--- config.mk ---
export PLATFORM = asap7
export DESIGN_NAME = token_table_loader
export DESIGN_NICKNAME = d
export VERILOG_FILES = /design/src/rtl/token_table_loader.sv
export SDC_FILE = /design/constraint.sdc
export NUM_CORES = 1
export LEC_CHECK = 0
export BUFFER_PORTS_ARGS = -buffer_cell BUFx2_ASAP7_75t_R
export CAP_MARGIN = 15
export CELL_PAD_IN_SITES_DETAIL_PLACEMENT = 0
export CELL_PAD_IN_SITES_GLOBAL_PLACEMENT = 2
export CORE_MARGIN = 0.75
export CORE_UTILIZATION = 29
export CORNER = BC
export CTS_CLUSTER_SIZE = 24
export DETAILED_ROUTE_END_ITERATION = 6
export MAX_ROUTING_LAYER = M5
export PLACE_DENSITY = 0.83
export SLEW_MARGIN = 5
export SYNTH_ARGS = -nofsm -noshare
export SYNTH_HDL_FRONTEND = slang
export SYNTH_SLANG_ARGS = --single-unit
--- constraint.sdc ---
# times in ps, capacitances in fF
create_clock -name clk -period 200 [get_ports clk]
set_input_delay 10 -clock clk [delete_from_list [all_inputs] [get_ports clk]]
set_output_delay 10 -clock clk [all_outputs]
set_load 5 [all_outputs]
--- src/rtl/token_table_loader.sv ---
// Boot/reload sequencer for the decompressor token table; table writes issue 1 cycle after each accepted word.
// wr_ready is high only while loading; lookups are granted only once the full table has been written.
module token_table_loader #(
    parameter int WIDTH = 32,
    parameter int SIZE  = 102,
    parameter int PCADD = 4,
    parameter int BASE  = 0
) (
    input  logic             clk,
    input  logic             reset,
    input  logic             load_start,
    input  logic             load_abort,
    input  logic             wr_valid,
    input  logic [WIDTH-1:0] wr_data,
    output logic             wr_ready,
    output logic             tbl_wme,
    output logic [WIDTH-1:0] tbl_addr,
    output logic [WIDTH-1:0] tbl_wdata,
    input  logic             dec_req,
    output logic             dec_grant,
    output logic             busy,
    output logic             done
);

    localparam int CW = $clog2(SIZE);
    localparam logic [CW-1:0] LAST = CW'(SIZE - 1);

    typedef enum logic [1:0] {IDLE, LOAD, COMMIT, READY} state_t;

    state_t          state, state_nxt;
    logic [CW-1:0]   count, count_nxt;
    logic            wr_en;
    logic [WIDTH-1:0] addr_calc;

    assign addr_calc = WIDTH'(BASE) + WIDTH'(count) * WIDTH'(PCADD);

    always_ff @(posedge clk) begin
        if (reset) begin
            state     <= IDLE;
            count     <= '0;
            tbl_wme   <= 1'b0;
            tbl_addr  <= '0;
            tbl_wdata <= '0;
        end else begin
            state   <= state_nxt;
            count   <= count_nxt;
            tbl_wme <= wr_en;
            if (wr_en) begin
                tbl_addr  <= addr_calc;
                tbl_wdata <= wr_data;
            end
        end
    end

    always_comb begin
        state_nxt = state;
        count_nxt = count;
        wr_ready  = 1'b0;
        wr_en     = 1'b0;
        busy      = 1'b0;
        done      = 1'b0;
        dec_grant = 1'b0;
        case (state)
            IDLE: begin
                if (load_start) begin
                    state_nxt = LOAD;
                    count_nxt = '0;
                end
            end
            LOAD: begin
                wr_ready = 1'b1;
                busy     = 1'b1;
                // An abort drops the word accepted in the same cycle rather than writing it.
                if (load_abort) begin
                    state_nxt = IDLE;
                    count_nxt = '0;
                end else if (wr_valid) begin
                    wr_en = 1'b1;
                    if (count == LAST) begin
                        state_nxt = COMMIT;
                        count_nxt = '0;
                    end else begin
                        count_nxt = count + 1'b1;
                    end
                end
            end
            COMMIT: begin
                busy      = 1'b1;
                state_nxt = READY;
            end
            READY: begin
                done      = 1'b1;
                dec_grant = dec_req;
                if (load_start) begin
                    state_nxt = LOAD;
                    count_nxt = '0;
                end
            end
            default: begin
                state_nxt = IDLE;
                count_nxt = '0;
            end
        endcase
    end

endmodule

==> impl_summary.log <==
[metrics] average cell area after synthesis: 0.120 µm²
[metrics] deepest level of the CTS H-tree: 2
[metrics] Max clock buf depth: 2
[metrics] peak supply drop: 0.00513 V
[metrics] Ys Warns: 1
[metrics] remaining number of nets flagged by the antenna check after routing: 0
[metrics] maximum clock frequency: 5420 MHz
[metrics] CP Data Required Time: 234 ps
[metrics] 1st-iter DRT viols: 73
[metrics] die span in x: 12.2 µm
[metrics] via count: 2546
[metrics] TritonCTS clock tree: built
[metrics] TritonCTS buffer count: 5
[metrics] worst slew slack as a fraction of its limit: 82.3%
[metrics] number of register bits inferred by synthesis: 49
[metrics] top fanout value on the critical path: 7
[metrics] cell with the most instances after synthesis: INVx1_ASAP7_75t_R
[metrics] Top-Level Pins: 107
[metrics] Core Footprint: 113 µm²
[metrics] Clk Latency, worst-skew pair: 44 ps
[metrics] antenna cells: 0
[metrics] type of the most critical hold path: primary input to flip-flop
[metrics] data arrival time of the critical path: 219 ps
[metrics] worst setup path category: flip-flop to flip-flop
[metrics] post-route DRC violation count: 0
[metrics] number of fill cells in the layout: 611
[metrics] result of the run: finished clean
[metrics] global-route wire length before repair: 1090 µm
[metrics] RSZ-0062 raised after global routing: no
[metrics] estimated wirelength of the detail-placed design: 504 µm
[metrics] vertical extent of the die: 12.2 µm
[metrics] Via-to-Cell Ratio: 5.57
[metrics] top flip-flop cell by instance count after synthesis: DFFHQNx1_ASAP7_75t_R
[metrics] row count: 39
[metrics] share of Yosys cell area claimed by the top area cell type: 42.8%
[metrics] number of cells upsized or downsized after cts: 0
[metrics] actual transition at the worst max-transition pin: 56.8 ps
[metrics] WL final: 686 µm
[metrics] number of cells produced by synthesis: 279
[metrics] initial core utilization: 29.7%
[metrics] CTS clk-pin slew, worst paths: 21 ps
[metrics] maximum number of pins on one net before global-route repair: 40
[metrics] layout net count: 416
[metrics] crit end category: flip-flop
[metrics] final period utilization: 92.2%
[metrics] Async S/R FF share, synth: 0%
[metrics] Final min period: 184 ps
[metrics] critical path launch point type: flip-flop
[metrics] final setup skew: 2.83 ps
[metrics] Final Power: 0.000788 W
[metrics] PD cells: 18600 nW/µm²
[metrics] global placer's final weighted congestion: 0.551
[metrics] total gr overflow: 0
[metrics] Clk Tree Root Cell: BUFx4_ASAP7_75t_R
[metrics] fraction of layout instances using a drive strength above 1: 54.4%
[metrics] mean routed wirelength per cell: 1.50 µm
[metrics] Total Routing Usage GR: 7.22%
[metrics] Synth cell types: 26
[metrics] buffers inserted during post-CTS setup optimization: 0
[metrics] die outline area: 150 µm²
[metrics] number of search-and-repair iterations in the first detailed-routing pass: 2
[metrics] P&R area growth vs syn: 27.1%
[metrics] sequential-to-total area share from yosys stat: 42.8%
[metrics] biggest area contributors in the synthesized netlist: DFFHQNx1_ASAP7_75t_R, OA211x2_ASAP7_75t_R, OR2x2_ASAP7_75t_R
[metrics] setup_tns: 0 ps
[metrics] max capacitance violation total: 0
[metrics] cts hold-fix bufs: 3
[metrics] count of final max-slew check failures: 0
[metrics] number of global-route vias before repair: 2424
[metrics] final hold vios: 0
[metrics] Clock Sink Count: 49
[metrics] cell taking the most area after synthesis: DFFHQNx1_ASAP7_75t_R
[metrics] most instantiated cells after synthesis: INVx1_ASAP7_75t_R, DFFHQNx1_ASAP7_75t_R, OA211x2_ASAP7_75t_R, BUFx2_ASAP7_75t_R, OR2x2_ASAP7_75t_R
[metrics] count of input and output buffers: 81
[metrics] P_leak: 27.9 nW
[metrics] final setup violating endpoints: 0
[metrics] synthesized cell area: 33.4 µm²
==> kinds of logic after synthesis <==
logic type	share of synthesized area, %
adder cells (fa/ha/maj)	0.393
AND/OR/NAND/NOR	20.4
other	0.131
AO/OA/AOI/OAI	19.3
XOR/XNOR	0.480
buffers and inverters	16.5
flip-flops	42.8
==> per-layer routing <==
metal  routed length (µm)  vias up  GRT usage (%)
M7                      0        -              -
M6                      0        0              -
M5                     45        0           2.74
M4                     64       60           2.51
M3                    285      150           9.47
M2                    290     1292           12.8
M1                      -     1044              -
==> metrics by stage <==
step	setup WS [ps]	instances	cell area, µm²	utilization (%)	hold WS [ps]
2_1_floorplan	24.1	303	34.5	-	23.5
4_1_cts	16.4	442	41.4	36.7	0.147
5_1_grt	11.0	457	42.5	37.7	0.296
6_report	15.5	457	42.5	37.7	0.799
3_3_place_gp	16.2	431	40.4	35.9	29.7
3_5_place_dp	14.1	431	40.4	35.9	30.0
==> area by class of cell <==
class / instances / area, µm² / share of cell area [%]
sequential: 49 / 14.3 / 33.7
multi-input combinational: 134 / 13.5 / 31.9
timing repair buffer: 109 / 8.09 / 19.1
inverter: 54 / 2.39 / 5.63
tap: 78 / 2.27 / 5.36
tie: 25 / 1.09 / 2.58
clock buffer: 7 / 0.700 / 1.65
clock inverter: 1 / 0.0729 / 0.172
==> layout by cell type, fill, tap and decap left out <==
cell                    n
BUFx2_ASAP7_75t_R     100
INVx1_ASAP7_75t_R      52
DFFHQNx1_ASAP7_75t_R   49
OA211x2_ASAP7_75t_R    42
OR2x2_ASAP7_75t_R      35
TIELOx1_ASAP7_75t_R    25
NAND2x1_ASAP7_75t_R    13
BUFx3_ASAP7_75t_R      10
OR3x1_ASAP7_75t_R       6
OR4x1_ASAP7_75t_R       5
AO21x1_ASAP7_75t_R      5
BUFx4_ASAP7_75t_R       5
AND2x2_ASAP7_75t_R      4
NOR2x1_ASAP7_75t_R      4
AND3x1_ASAP7_75t_R      4
AND4x1_ASAP7_75t_R      3
OAI21x1_ASAP7_75t_R     3
INVx2_ASAP7_75t_R       2
OA21x2_ASAP7_75t_R      2
AOI21x1_ASAP7_75t_R     2
XOR2x2_ASAP7_75t_R      1
OR3x2_ASAP7_75t_R       1
OR5x1_ASAP7_75t_R       1
OA22x2_ASAP7_75t_R      1
MAJx2_ASAP7_75t_R       1
AOI211x1_ASAP7_75t_R    1
INVx3_ASAP7_75t_R       1
BUFx4f_ASAP7_75t_R      1
==> final timing paths <==
check | startpoint | end | slack (ps) | cells past startpoint
max | state[1] | count[5] | 16 | 5
min | wr_data[21] | tbl_wdata[21] | 0.8 | 3
max reg2reg | state[1] | count[5] | 16 | 5
min reg2reg | count[5] | count[5] | 46 | 1
==> power breakdown <==
| group | leakage (nW) | internal [W] | switching [W] | total [W] |
|---|---|---|---|---|
| Combinational | 19.3 | 0.0000767 | 0.000105 | 0.000181 |
| Sequential | 8.04 | 0.000396 | 0.00000981 | 0.000406 |
| Clock | 0.560 | 0.0000814 | 0.000119 | 0.000200 |
==> flip-flops by register name, indices dropped and copies added, names as in the netlist <==
register,cells
tbl_addr,7
tbl_wdata,32
count,7
tbl_wme,1
state,2
==> critical path, stage by stage, from the launching register on <==
cell	delay, ps
DFFHQNx1_ASAP7_75t_R	54
OR2x2_ASAP7_75t_R	22
OA211x2_ASAP7_75t_R	26
OR3x2_ASAP7_75t_R	32
OA211x2_ASAP7_75t_R	31
AOI21x1_ASAP7_75t_R	9
Note: power is estimated with default switching activity, not from simulation.
